===== src/rtl/wb_port_arbiter_pkg.sv =====
// Shared types and defaults for the register-file write-port arbiter.
// No logic here; constants, state encoding and the write-request record.
// Imported by the interface, the result FIFO and the arbiter top.
package wb_port_arbiter_pkg;

    localparam int DATA_W_DFLT   = 64;
    localparam int REG_W_DFLT    = 5;
    localparam int ZERO_REG_DFLT = 31;

    // NORMAL: pipeline owns the port; DRAIN: one-cycle freeze to flush a FIFO entry
    typedef enum logic {
        ST_NORMAL = 1'b0,
        ST_DRAIN  = 1'b1
    } arb_state_t;

    // One register-file write: destination index plus data
    typedef struct packed {
        logic [REG_W_DFLT-1:0]  rd;
        logic [DATA_W_DFLT-1:0] dat;
    } wr_req_t;

endpackage


===== src/rtl/wb_port_arbiter_if.sv =====
// Bundle of write-back, long-latency, register-file and hazard-query signals.
// master = pipeline/unit/hazard side, slave = the arbiter.
// lu_valid/lu_ready is a valid-ready handshake; everything else is per-cycle.
interface wb_port_arbiter_if
    import wb_port_arbiter_pkg::*;
#(
    parameter int DATA_W = DATA_W_DFLT,
    parameter int REG_W  = REG_W_DFLT
);
    logic              wb_valid;
    logic [REG_W-1:0]  wb_reg;
    logic [DATA_W-1:0] wb_data;
    logic              lu_valid;
    logic [REG_W-1:0]  lu_reg;
    logic [DATA_W-1:0] lu_data;
    logic              lu_ready;
    logic              rf_we;
    logic [REG_W-1:0]  rf_waddr;
    logic [DATA_W-1:0] rf_wdata;
    logic              pipe_stall;
    logic [REG_W-1:0]  q_reg;
    logic              q_hit;

    modport master (
        output wb_valid, wb_reg, wb_data, lu_valid, lu_reg, lu_data, q_reg,
        input  lu_ready, rf_we, rf_waddr, rf_wdata, pipe_stall, q_hit
    );

    modport slave (
        input  wb_valid, wb_reg, wb_data, lu_valid, lu_reg, lu_data, q_reg,
        output lu_ready, rf_we, rf_waddr, rf_wdata, pipe_stall, q_hit
    );
endinterface


===== src/rtl/wb_result_fifo.sv =====
// Small FIFO holding long-latency results, with a per-entry register match vector.
// Latency: an entry pushed at edge N is visible at the head in cycle N+1.
// Backpressure: full/empty exported; pushes while full and pops while empty are ignored.
module wb_result_fifo #(
    parameter int DATA_W = 64,
    parameter int REG_W  = 5,
    parameter int DEPTH  = 2
) (
    input  logic              clk,
    input  logic              rst_n,
    input  logic              push,
    input  logic [REG_W-1:0]  push_reg,
    input  logic [DATA_W-1:0] push_data,
    input  logic              pop,
    output logic [REG_W-1:0]  head_reg,
    output logic [DATA_W-1:0] head_data,
    output logic              full,
    output logic              empty,
    input  logic [REG_W-1:0]  q_reg,
    output logic [DEPTH-1:0]  match
);
    localparam int AW = $clog2(DEPTH);

    logic [REG_W-1:0]  reg_mem  [DEPTH];
    logic [DATA_W-1:0] data_mem [DEPTH];
    logic [DEPTH-1:0]  vld;
    logic [AW-1:0]     wr_ptr;
    logic [AW-1:0]     rd_ptr;
    logic              do_push;
    logic              do_pop;

    // Occupancy is tracked per slot, so full/empty fall out of the valid bits
    assign full      = &vld;
    assign empty     = ~|vld;
    assign do_push   = push && !full;
    assign do_pop    = pop && !empty;
    assign head_reg  = reg_mem[rd_ptr];
    assign head_data = data_mem[rd_ptr];

    // Pointer and slot-valid bookkeeping; depth is a power of two so pointers wrap freely
    always_ff @(posedge clk or negedge rst_n) begin
        if (!rst_n) begin
            wr_ptr <= '0;
            rd_ptr <= '0;
            vld    <= '0;
        end else begin
            if (do_pop) begin
                rd_ptr      <= rd_ptr + AW'(1);
                vld[rd_ptr] <= 1'b0;
            end
            if (do_push) begin
                wr_ptr      <= wr_ptr + AW'(1);
                vld[wr_ptr] <= 1'b1;
            end
        end
    end

    // Payload storage needs no reset: a slot is only read once its valid bit is set
    always_ff @(posedge clk) begin
        if (do_push) begin
            reg_mem[wr_ptr]  <= push_reg;
            data_mem[wr_ptr] <= push_data;
        end
    end

    // Hazard lookup: which live slots target the queried register
    always_comb begin
        match = '0;
        for (int i = 0; i < DEPTH; i++) begin
            match[i] = vld[i] && (reg_mem[i] == q_reg);
        end
    end
endmodule


===== src/rtl/wb_port_arbiter.sv =====
// Arbitrates the single register-file write port between write-back and long-latency results.
// Latency: grant in cycle N -> rf_* in N+1; an lu result is written no earlier than N+2.
// Backpressure: lu_ready drops when the result FIFO is full; starvation forces a 1-cycle pipe_stall.
module wb_port_arbiter
    import wb_port_arbiter_pkg::*;
#(
    parameter int DATA_W     = DATA_W_DFLT,
    parameter int REG_W      = REG_W_DFLT,
    parameter int FIFO_DEPTH = 2,
    parameter int STARVE_MAX = 4,
    parameter int ZERO_REG   = ZERO_REG_DFLT
) (
    input logic             clk,
    input logic             rst_n,
    wb_port_arbiter_if.slave bus
);
    localparam int                CNT_W       = $clog2(STARVE_MAX + 1);
    localparam logic [CNT_W-1:0]  STARVE_LAST = CNT_W'(STARVE_MAX - 1);
    localparam logic [REG_W-1:0]  ZREG        = REG_W'(ZERO_REG);

    arb_state_t          state;
    arb_state_t          state_nxt;
    logic [CNT_W-1:0]    starve_cnt;
    logic [CNT_W-1:0]    starve_cnt_nxt;
    logic                wb_live;
    logic                lu_take;
    logic                fifo_push;
    logic                fifo_full;
    logic                fifo_empty;
    logic [REG_W-1:0]    head_reg;
    logic [DATA_W-1:0]   head_data;
    logic [FIFO_DEPTH-1:0] match;
    logic                grant_wb;
    logic                grant_fifo;
    logic                rf_we_q;
    logic [REG_W-1:0]    rf_waddr_q;
    logic [DATA_W-1:0]   rf_wdata_q;

    // Writes to the hard-wired zero register are dropped at the door
    assign wb_live   = bus.wb_valid && (bus.wb_reg != ZREG);
    assign lu_take   = bus.lu_valid && !fifo_full;
    assign fifo_push = lu_take && (bus.lu_reg != ZREG);

    wb_result_fifo #(
        .DATA_W (DATA_W),
        .REG_W  (REG_W),
        .DEPTH  (FIFO_DEPTH)
    ) u_fifo (
        .clk       (clk),
        .rst_n     (rst_n),
        .push      (fifo_push),
        .push_reg  (bus.lu_reg),
        .push_data (bus.lu_data),
        .pop       (grant_fifo),
        .head_reg  (head_reg),
        .head_data (head_data),
        .full      (fifo_full),
        .empty     (fifo_empty),
        .q_reg     (bus.q_reg),
        .match     (match)
    );

    // Grant selection, starvation counting and the NORMAL/DRAIN transition
    always_comb begin
        grant_wb       = 1'b0;
        grant_fifo     = 1'b0;
        state_nxt      = state;
        starve_cnt_nxt = starve_cnt;
        unique case (state)
            ST_NORMAL: begin
                if (wb_live) begin
                    grant_wb = 1'b1;
                end else if (!fifo_empty) begin
                    grant_fifo = 1'b1;
                end
                // Only a queued result losing to write-back counts as starving;
                // the FIFO cannot pop while WB wins, so it is still non-empty at DRAIN entry
                if (wb_live && !fifo_empty) begin
                    if (starve_cnt == STARVE_LAST) begin
                        state_nxt      = ST_DRAIN;
                        starve_cnt_nxt = '0;
                    end else begin
                        starve_cnt_nxt = starve_cnt + CNT_W'(1);
                    end
                end else begin
                    starve_cnt_nxt = '0;
                end
            end
            ST_DRAIN: begin
                // Pipeline is frozen and will re-present its write-back next cycle
                grant_fifo     = !fifo_empty;
                state_nxt      = ST_NORMAL;
                starve_cnt_nxt = '0;
            end
            default: begin
                state_nxt      = ST_NORMAL;
                starve_cnt_nxt = '0;
            end
        endcase
    end

    // Arbiter state register
    always_ff @(posedge clk or negedge rst_n) begin
        if (!rst_n) begin
            state      <= ST_NORMAL;
            starve_cnt <= '0;
        end else begin
            state      <= state_nxt;
            starve_cnt <= starve_cnt_nxt;
        end
    end

    // Registered write port; address/data hold when nothing is granted
    always_ff @(posedge clk or negedge rst_n) begin
        if (!rst_n) begin
            rf_we_q    <= 1'b0;
            rf_waddr_q <= '0;
            rf_wdata_q <= '0;
        end else begin
            rf_we_q <= grant_wb || grant_fifo;
            if (grant_wb) begin
                rf_waddr_q <= bus.wb_reg;
                rf_wdata_q <= bus.wb_data;
            end else if (grant_fifo) begin
                rf_waddr_q <= head_reg;
                rf_wdata_q <= head_data;
            end
        end
    end

    assign bus.lu_ready   = !fifo_full;
    assign bus.rf_we      = rf_we_q;
    assign bus.rf_waddr   = rf_waddr_q;
    assign bus.rf_wdata   = rf_wdata_q;
    assign bus.pipe_stall = (state == ST_DRAIN);
    // Pending write = queued entry or the result crossing the handshake this cycle
    assign bus.q_hit      = (bus.q_reg != ZREG) &&
                            ((|match) || (lu_take && (bus.lu_reg == bus.q_reg)));
endmodule


===== src/flat_wrapper.sv =====
// flat-port wrapper written by rule: the top's interface ports become plain ports
module wb_port_arbiter_flat import wb_port_arbiter_pkg::*;
#(
    parameter int DATA_W     = DATA_W_DFLT,
    parameter int REG_W      = REG_W_DFLT,
    parameter int FIFO_DEPTH = 2,
    parameter int STARVE_MAX = 4,
    parameter int ZERO_REG   = ZERO_REG_DFLT
)
  (clk, rst_n, bus_wb_valid, bus_wb_reg, bus_wb_data, bus_lu_valid, bus_lu_reg, bus_lu_data, bus_q_reg, bus_lu_ready, bus_rf_we, bus_rf_waddr, bus_rf_wdata, bus_pipe_stall, bus_q_hit);
  wb_port_arbiter_if #(.DATA_W(DATA_W), .REG_W(REG_W)) bus_i ();
  input logic clk;
  input logic rst_n;
  input wire logic [$bits(bus_i.wb_valid)-1:0] bus_wb_valid;
  input wire logic [$bits(bus_i.wb_reg)-1:0] bus_wb_reg;
  input wire logic [$bits(bus_i.wb_data)-1:0] bus_wb_data;
  input wire logic [$bits(bus_i.lu_valid)-1:0] bus_lu_valid;
  input wire logic [$bits(bus_i.lu_reg)-1:0] bus_lu_reg;
  input wire logic [$bits(bus_i.lu_data)-1:0] bus_lu_data;
  input wire logic [$bits(bus_i.q_reg)-1:0] bus_q_reg;
  output wire logic [$bits(bus_i.lu_ready)-1:0] bus_lu_ready;
  output wire logic [$bits(bus_i.rf_we)-1:0] bus_rf_we;
  output wire logic [$bits(bus_i.rf_waddr)-1:0] bus_rf_waddr;
  output wire logic [$bits(bus_i.rf_wdata)-1:0] bus_rf_wdata;
  output wire logic [$bits(bus_i.pipe_stall)-1:0] bus_pipe_stall;
  output wire logic [$bits(bus_i.q_hit)-1:0] bus_q_hit;
  assign bus_i.wb_valid = bus_wb_valid;
  assign bus_i.wb_reg = bus_wb_reg;
  assign bus_i.wb_data = bus_wb_data;
  assign bus_i.lu_valid = bus_lu_valid;
  assign bus_i.lu_reg = bus_lu_reg;
  assign bus_i.lu_data = bus_lu_data;
  assign bus_i.q_reg = bus_q_reg;
  assign bus_lu_ready = bus_i.lu_ready;
  assign bus_rf_we = bus_i.rf_we;
  assign bus_rf_waddr = bus_i.rf_waddr;
  assign bus_rf_wdata = bus_i.rf_wdata;
  assign bus_pipe_stall = bus_i.pipe_stall;
  assign bus_q_hit = bus_i.q_hit;
  wb_port_arbiter #(.DATA_W(DATA_W), .REG_W(REG_W), .FIFO_DEPTH(FIFO_DEPTH), .STARVE_MAX(STARVE_MAX), .ZERO_REG(ZERO_REG)) u_core (.clk(clk), .rst_n(rst_n), .bus(bus_i));
endmodule

===== config.mk =====
export PLATFORM = asap7
export DESIGN_NAME = wb_port_arbiter_flat
export DESIGN_NICKNAME = d
export VERILOG_FILES = /design/src/rtl/wb_port_arbiter_pkg.sv /design/src/rtl/wb_port_arbiter_if.sv /design/src/rtl/wb_result_fifo.sv /design/src/rtl/wb_port_arbiter.sv /design/src/flat_wrapper.sv
export SDC_FILE = /design/constraint.sdc
export NUM_CORES = 1
export LEC_CHECK = 0
export ABC_AREA = 1
export BUFFER_PORTS_ARGS = -buffer_cell BUFx4_ASAP7_75t_R
export CORE_MARGIN = 2
export CORE_UTILIZATION = 52
export CORNER = BC
export CTS_BUF_LIST = BUFx8_ASAP7_75t_R BUFx16f_ASAP7_75t_R
export DETAILED_ROUTE_END_ITERATION = 8
export PLACE_DENSITY = 0.81
export SYNTH_ARGS = -nofsm -noshare
export SYNTH_HDL_FRONTEND = slang
export SYNTH_SLANG_ARGS = --single-unit

===== constraint.sdc =====
# times in ps, capacitances in fF
create_clock -name clk -period 210 [get_ports clk]
set_clock_uncertainty 15 [all_clocks]
set_input_delay 42 -clock clk [delete_from_list [all_inputs] [get_ports clk]]
set_output_delay 42 -clock clk [all_outputs]
set_load 0.5 [all_outputs]

==> flow_summary.yaml, run 1 <==
status:
  outcome: "finished, violations left"
  failed_checks: "negative setup slack"
routing:
  drc: 0
  routed-via-count: 12379
  first_pass_iters: 4
  viasPerCell: 6.168
  wl_um: 3802
  drt_iter0_drc: 195
  ant_nets: 0
  wl_per_cell_um: 1.894
hold_path:
  holdPathEnd: "u_core.u_fifo.reg_mem[1][3]$_DFFE_PP_"
  hold_class: "in2reg"
  hold_depth: 4
  hp-start: "bus_lu_reg[3]"
power_and_ir_drop:
  vdd_drop_max_mv: 13.82
  p_sw_frac: 0.3746
  intPower_uw: 5632
  powerDensity_mw_per_mm2: 41190
  power_leakage_uw: 0.1214
  seq_power_share: 0.353
  p_sw_uw: 3374
  power.share.clock: 0.144
  comb_power_share: 0.503
worst_setup_path:
  r2r_setup_slack_ps: 6
  slowest_stage: "DFFASRHQNx1"
  cp_data_required_time_ps: 153
  worstRegToRegCells: 5
  reg2reg_from: "u_core.u_fifo.rd_ptr$_DFFE_PN0P_"
  cp-end-kind: "primary output"
  worstPathMaxFanout: 2
  rr_endpoint: "u_core.bus.rf_wdata[40]$_DFFE_PN0P_"
  cp_cell_sequence: "INVx2 > BUFx3 > NAND3x1 > NOR2x1 > NOR2x1 > AOI21x1 > BUFx4f"
  path_class: "reg2out"
  cp_common_cell: "NOR2x1"
  cp_slowest_stage_delay_ps: 46
  start_kind: "flop"
  worstPathArrival_ps: 188
sta:
  setup_ws_ps: -35.40
  max_slew_margin: 0.5979
  hold_viol_final: 0
  drv_slew: 0
  tightest_slew_ps: 128.7
  rsz0062_at_grt: "true"
  finalSetupViolCount: 1
  fin_crit_ps: 245.4
  fin_crit_sh: 1.169
  fmax_mhz: 4075
synth:
  synth_comb_area_leader: "compound AO/OA/AOI/OAI gates"
  yosys_warnings: 1
  synth_xor_area_frac: 0.01663
  synth_top_cell_by_area: "DFFHQNx1"
  seq_area_frac_synth: 0.4257
  synth_top_cell_area_share: 0.2454
  synth-async-reset-ratio: 0.3611
  synthCells: 1321
  synthAdderAreaFrac: 0
  synth_compound_area_frac: 0.2268
  synth_cell_types: 25
  avgSynthCellArea_sq_um: 0.1241
  ys.flop_type: "DFFHQNx1"
  netlist_area_sq_um: 164.0
  synth_simple_gate_area_share: 0.2147
  yosys_register_bits: 216
  synth_area_leaders: "DFFHQNx1 25%, DFFASRHQNx1 18%, OAI21x1 10%"
clock_tree:
  cts-root-buf: "BUFx8"
  htree_levels: 1
  clk_latency_ps: 62
  clkTransAtPathRegs_ps: 12
  cts_max_path_buffers: 3
  numClockSinks: 216
  cts-buffers-inserted: 26
  cts_tree: "done"
die:
  die_area_sq_um: 473.4
  ios: 220
  core_area_sq_um: 309.9
  die_h_um: 21.76
  die_w_um: 21.76
  rows: 65
  start_util: 0.5292
grt:
  grt.m2_usage: 0.2018
  grt_pass1_vias: 12257
  grt.m3_usage: 0.2150
  track_usage: 0.09720
  grt_pass1_wl_um: 6134
  gr-total-overflow: 0
  grt_most_used_layer: "M3"
  grt_start_max_net_pins: 77
  use_m4: 0.02482
layout:
  final_common_cell: "INVx1"
  layout.cells.non_filler: 2007
  drive_above_1_share: 0.3223
  antenna_cells: 0
  final_cell_mix: "295 x INVx1, 217 x BUFx4, 210 x BUFx2, 183 x NAND2x1, 144 x OAI21x1"
  syn_to_final_growth_pct: 33.30
  utilization: 0.7054
  fin_nets: 2004
placed_design:
  gp_congestion: 0.5647
  portBuffers: 219
  hpwl_um: 2789
  placed_cells: 1741
run:
  cap_violations: 0
[synthesized netlist by cell type (6+ instances only)]
cell / number
NAND2x1: 183
AO21x1: 136
INVx1: 284
AOI21x1: 70
XOR2x2: 11
DFFASRHQNx1: 78
OAI21x1: 144
DFFHQNx1: 138
NAND3x1: 6
NOR2x1: 139
XNOR2x2: 6
NAND2x2: 34
BUFx2: 58
BUFx3: 6
AND2x2: 6
[through the flow]
| step | hold WS (ps) | setup TNS, ps | power [uW] | instance area, sq um | worst slack (ps) |
|---|---|---|---|---|---|
| 2_1_floorplan | 10.10 | 0 | 6562 | 167.4 | 2.822 |
| 3_3_place_gp | 23.09 | 0 | 7550 | 195.5 | 4.336 |
| 3_5_place_dp | 23.21 | 0 | 7608 | 195.5 | 3.746 |
| 4_1_cts | 0.3295 | -38.04 | 9021 | 218.4 | -38.04 |
| 5_1_grt | 1.134 | -42.08 | 9317 | 218.6 | -42.08 |
| 6_report | 3.303 | -35.40 | 9006 | 218.6 | -35.40 |
[per-layer routing]
layer | vias up | routed length (um)
M7 | - | 0
M6 | 0 | 0
M5 | 0 | 185
M4 | 209 | 377
M3 | 693 | 1967
M2 | 6492 | 1272
M1 | 4985 | -
[critical path: cells and delay by family (launching register included)]
kind / cells / cell delay (ps)
compound gates: 1 / 10
buf+inv: 3 / 39
flops: 1 / 46
simple gates: 3 / 31
[power groups by stage]
stage	Clock [uW]	Combinational, uW	Sequential (uW)
after floorplan	0	3370	3190
after global placement	0	4330	3220
after detailed placement	0	4370	3240
after CTS	1310	4530	3180
after global routing	1350	4750	3210
final	1300	4530	3180
[final cells by class]
| cell class | count | area, sq um |
|---|---|---|
| Tap cell | 130 | 3.791 |
| Fill cell | 1516 | 91.29 |
| Inverter | 286 | 12.55 |
| Tie cell | 78 | 3.412 |
| Clock buffer | 33 | 5.774 |
| Timing Repair Buffer | 505 | 46.90 |
| Sequential cell | 216 | 69.81 |
| Multi-Input combinational cell | 744 | 75.38 |
| Clock inverter | 15 | 0.9914 |
[registers in the layout, summed over array words and instances, names as in the netlist]
name / cells
u_core.starve_cnt: 3
u_core.bus.rf_we: 1
u_core.u_fifo.rd_ptr: 1
u_core.u_fifo.data_mem: 128
u_core.u_fifo.vld: 2
u_core.u_fifo.wr_ptr: 1
u_core.bus.rf_waddr: 5
u_core.bus.pipe_stall: 1
u_core.bus.rf_wdata: 64
u_core.u_fifo.reg_mem: 10
[what timing repair did]
item | CTS | global route
hold buffers | 210 | 0
endpoints found under the setup margin | 2 | 11
setup buffers | 7 | 1
endpoints found under the hold margin | 248 | 0
gates resized for setup | 3 | 3
cloned | 0 | 0
pin swaps | 9 | 2
[logic make-up (layout without fill, tap and decap cells)]
logic type      count (synthesis)  count (layout)
buf+inv                       360             839
xor+xnor                       17              17
flops                         216             216
compound gates                353             353
simple gates                  374             374
other cells                     1              78
[worst max path at each step]
stage	startpoint	to	slack (ps)
finish	u_core.u_fifo.vld[0]$_DFF_PN0_	bus_q_hit	-35
global route	u_core.u_fifo.vld[0]$_DFF_PN0_	bus_q_hit	-42
CTS	u_core.u_fifo.reg_mem[1][1]$_DFFE_PP_	bus_q_hit	-38
detailed placement	bus_wb_reg[1]	u_core.bus.rf_wdata[40]$_DFFE_PN0P_	4
global placement	bus_wb_reg[1]	u_core.bus.rf_wdata[35]$_DFFE_PN0P_	4
floorplan	u_core.u_fifo.vld[0]$_DFF_PN0_	u_core.bus.rf_wdata[38]$_DFFE_PN0P_	3
(Power assumes the default switching activity.)
==> run 2, diff against run 1 <==
Settings changed: CORE_UTILIZATION 52 to 58, PLACE_DENSITY 0.81 to 0.85, SYNTH_HIERARCHICAL from default to 1, SYNTH_MINIMUM_KEEP_SIZE from default to 0.
Clock period 210 ps to 270 ps, I/O delays scaled along.
==> run 2 against run 1 <==
The run ends with negative hold slack unresolved. Die area shrank 5.1%. Global-route usage decreased by 0.49 points. Synthesized cell count increased by 0.91%. Power is 21% lower. Sequential power decreased by 16%. Wire length down 9.1%. Critical endpoint unchanged. Critical path depth did not move. Design area decreased by 3.7%.
==> flow_summary.yaml, run 2 <==
grt:
  track_usage: 0.09235
  grt_start_max_net_pins: 55
  grt_pass1_wl_um: 5556
  grt_pass1_vias: 10969
  gr-total-overflow: 0
clock_tree:
  cts_max_path_buffers: 3
  clk_latency_ps: 62
  cts-root-buf: "BUFx8"
  cts_tree: "done"
  cts-buffers-inserted: 25
  clkTransAtPathRegs_ps: 11
  numClockSinks: 216
  htree_levels: 1
synth:
  synth_cell_types: 29
  synth-async-reset-ratio: 0.3611
  netlist_area_sq_um: 171.5
  synth_xor_area_frac: 0.01589
  ys.flop_type: "DFFHQNx1"
  synth_compound_area_frac: 0.1526
  synth_comb_area_leader: "simple AND/OR/NAND/NOR gates"
  synthTopCellsByCount: "333 x NAND2x1, 199 x NOR2x1, 151 x INVx1, 146 x OAI21x1, 138 x DFFHQNx1"
  synth_simple_gate_area_share: 0.3408
  yosys_warnings: 34
  synthAdderAreaFrac: 0
  avgSynthCellArea_sq_um: 0.1287
  synth_top_cell_by_area: "DFFHQNx1"
  synthCells: 1333
  yosys_register_bits: 216
  synth.most_common_cell: "NAND2x1"
  synth_area_leaders: "DFFHQNx1 23%, DFFASRHQNx1 17%, NAND2x1 17%"
  synth_top_cell_area_share: 0.2346
  seq_area_frac_synth: 0.4070
routing:
  wl_um: 3457
  drt_iter0_drc: 126
  wl_m2_um: 1289
  viasPerCell: 6.164
  wl_m4_um: 289
  routed-via-count: 11384
  top_layer_used: "M5"
  drc: 0
  ant_nets: 0
  wl_m3_um: 1672
  wl_per_cell_um: 1.872
  first_pass_iters: 4
worst_setup_path:
  worstPathMaxFanout: 2
  worstPathArrival_ps: 197
  start_kind: "flop"
  cp_data_required_time_ps: 201
  cp-end-kind: "primary output"
  path_class: "reg2out"
layout:
  antenna_cells: 0
  largest-register: "u_core/u_fifo/data_mem"
  multi_input_area_sq_um: 87.47
  syn_to_final_growth_pct: 22.70
  layout.cells.non_filler: 1847
  drive_above_1_share: 0.2870
  final_common_cell: "NAND2x1"
  final_cell_mix: "332 x NAND2x1, 218 x BUFx4, 199 x NOR2x1, 163 x INVx1, 146 x OAI21x1"
  regArea_sq_um: 69.81
  utilization: 0.7228
  fin_nets: 1851
  largest_reg_flops: 128
  num-fill-cells: 1446
power_and_ir_drop:
  power.share.clock: 0.128
  intPower_uw: 4373
  power_leakage_uw: 0.1236
  comb_power_share: 0.496
  vdd_drop_max_mv: 12.24
  seq_power_share: 0.376
  p_sw_uw: 2753
  p_sw_frac: 0.3864
  power_uw: 7126
  powerDensity_mw_per_mm2: 33860
run:
  cap_violations: 0
sta:
  rsz0062_at_grt: "true"
  fin_crit_ps: 266.1
  fmax_mhz: 3758
  tightest_slew_ps: 140.2
  fin_crit_sh: 0.9854
  hold_ws_ps: -0.9980
  hold_viol_final: 2
  setup_ws_ps: 3.935
  max_slew_margin: 0.5618
  finalSetupViolCount: 0
  drv_slew: 0
  finalSetupTns_ps: 0
placed_design:
  portBuffers: 219
  gp_congestion: 0.5470
  pre_cts_ws_ps: 17.97
  placed_cells: 1728
  hpwl_um: 2644
die:
  rows: 63
  die_h_um: 21.20
  ios: 220
  die_w_um: 21.20
  core_area_sq_um: 291.2
  start_util: 0.5891
  die_area_sq_um: 449.3
status:
  failed_checks: "negative hold slack"
  outcome: "finished, violations left"
hold_path:
  hold_class: "in2async"
-- run 2: changes by cell type in the layout (fill, tap and decap cells not counted), moves of 12 or more --
cell	previous run	this run
INVx1	295	163
BUFx2	210	70
NOR2x1	139	199
AND2x2	4	71
BUFx6f	38	24
NAND2x1	183	332
AO21x1	136	2
NAND2x2	34	22
-- run 2: power by group through the flow --
stage / registers (uW) / clock network [uW] / logic, uW
6_report: 2680 / 912 / 3530
5_1_grt: 2720 / 957 / 3720
4_1_cts: 2680 / 920 / 3560
3_5_place_dp: 2730 / 0 / 3500
3_3_place_gp: 2710 / 0 / 3460
2_1_floorplan: 2680 / 0 / 2830
-- run 2: worst paths after layout --
kind                                                             start                                 endpoint  slack, ps  depth (start not counted)
worst max-delay path                    u_core/u_fifo/vld[0]$_DFF_PN0_                                bus_q_hit          4                          7
min in group clk                                         bus_lu_reg[4]    u_core/u_fifo/reg_mem[0][4]$_DFFE_PP_          4                          3
worst min-delay path                                             rst_n       u_core/bus.rf_wdata[0]$_DFFE_PN0P_         -1                          2
worst max register to register          u_core/u_fifo/vld[0]$_DFF_PN0_  u_core/u_fifo/data_mem[1][23]$_DFFE_PP_         36                          9
worst min register to register  u_core/u_fifo/data_mem[0][5]$_DFFE_PP_   u_core/u_fifo/data_mem[0][5]$_DFFE_PP_         19                          1
max in group asynchronous                                        rst_n      u_core/bus.rf_wdata[41]$_DFFE_PN0P_        155                          3
-- run 2: critical path: stages, from the launching register on --
cell and delay [ps]:
DFFASRHQNx1 45, NOR2x1 14, INVx2 9, AND2x4 15, NAND2x2 6, OR4x1 24, AOI21x1 10, BUFx4f 13
-- run 2: final cells by class --
class / count / area share
tap: 126 / 0.01746
clock inverter: 16 / 0.003741
multi-input combinational: 886 / 0.4156
timing repair buffer: 342 / 0.1592
inverter: 155 / 0.03290
clock buffer: 28 / 0.02328
tie: 78 / 0.01621
sequential: 216 / 0.3317
-- run 2: routing by layer --
metal  up-vias  track usage
M1        4692            -
M2        6016       0.1983
M3         514       0.1898
M4         162      0.02819
M5           0      0.03346
M6           0            0
M7           -            0
-- run 2: cells by family (layout without fill, tap and decap cells) --
logic type,count (synthesis),in the layout
buffers and inverters,229,541
other,2,78
XOR/XNOR,17,17
AO/OA/AOI/OAI,225,225
flip-flops,216,216
AND/OR/NAND/NOR,644,644
-- run 2: metrics by stage --
step	instance area, sq um	hold WS, ps
2_1_floorplan	174.9	18.08
3_3_place_gp	199.1	18.74
3_5_place_dp	199.1	19.13
4_1_cts	210.3	1.150
5_1_grt	210.5	0.3268
6_report	210.5	-0.9980
-- run 2: repair_timing --
item,4_1_cts,5_1_grt
hold buffers,69,1
endpoints found under the hold margin,142,1
pin swaps,3,0
resized for setup,3,1
setup buffers,5,0
setup endpoints to repair,1,1
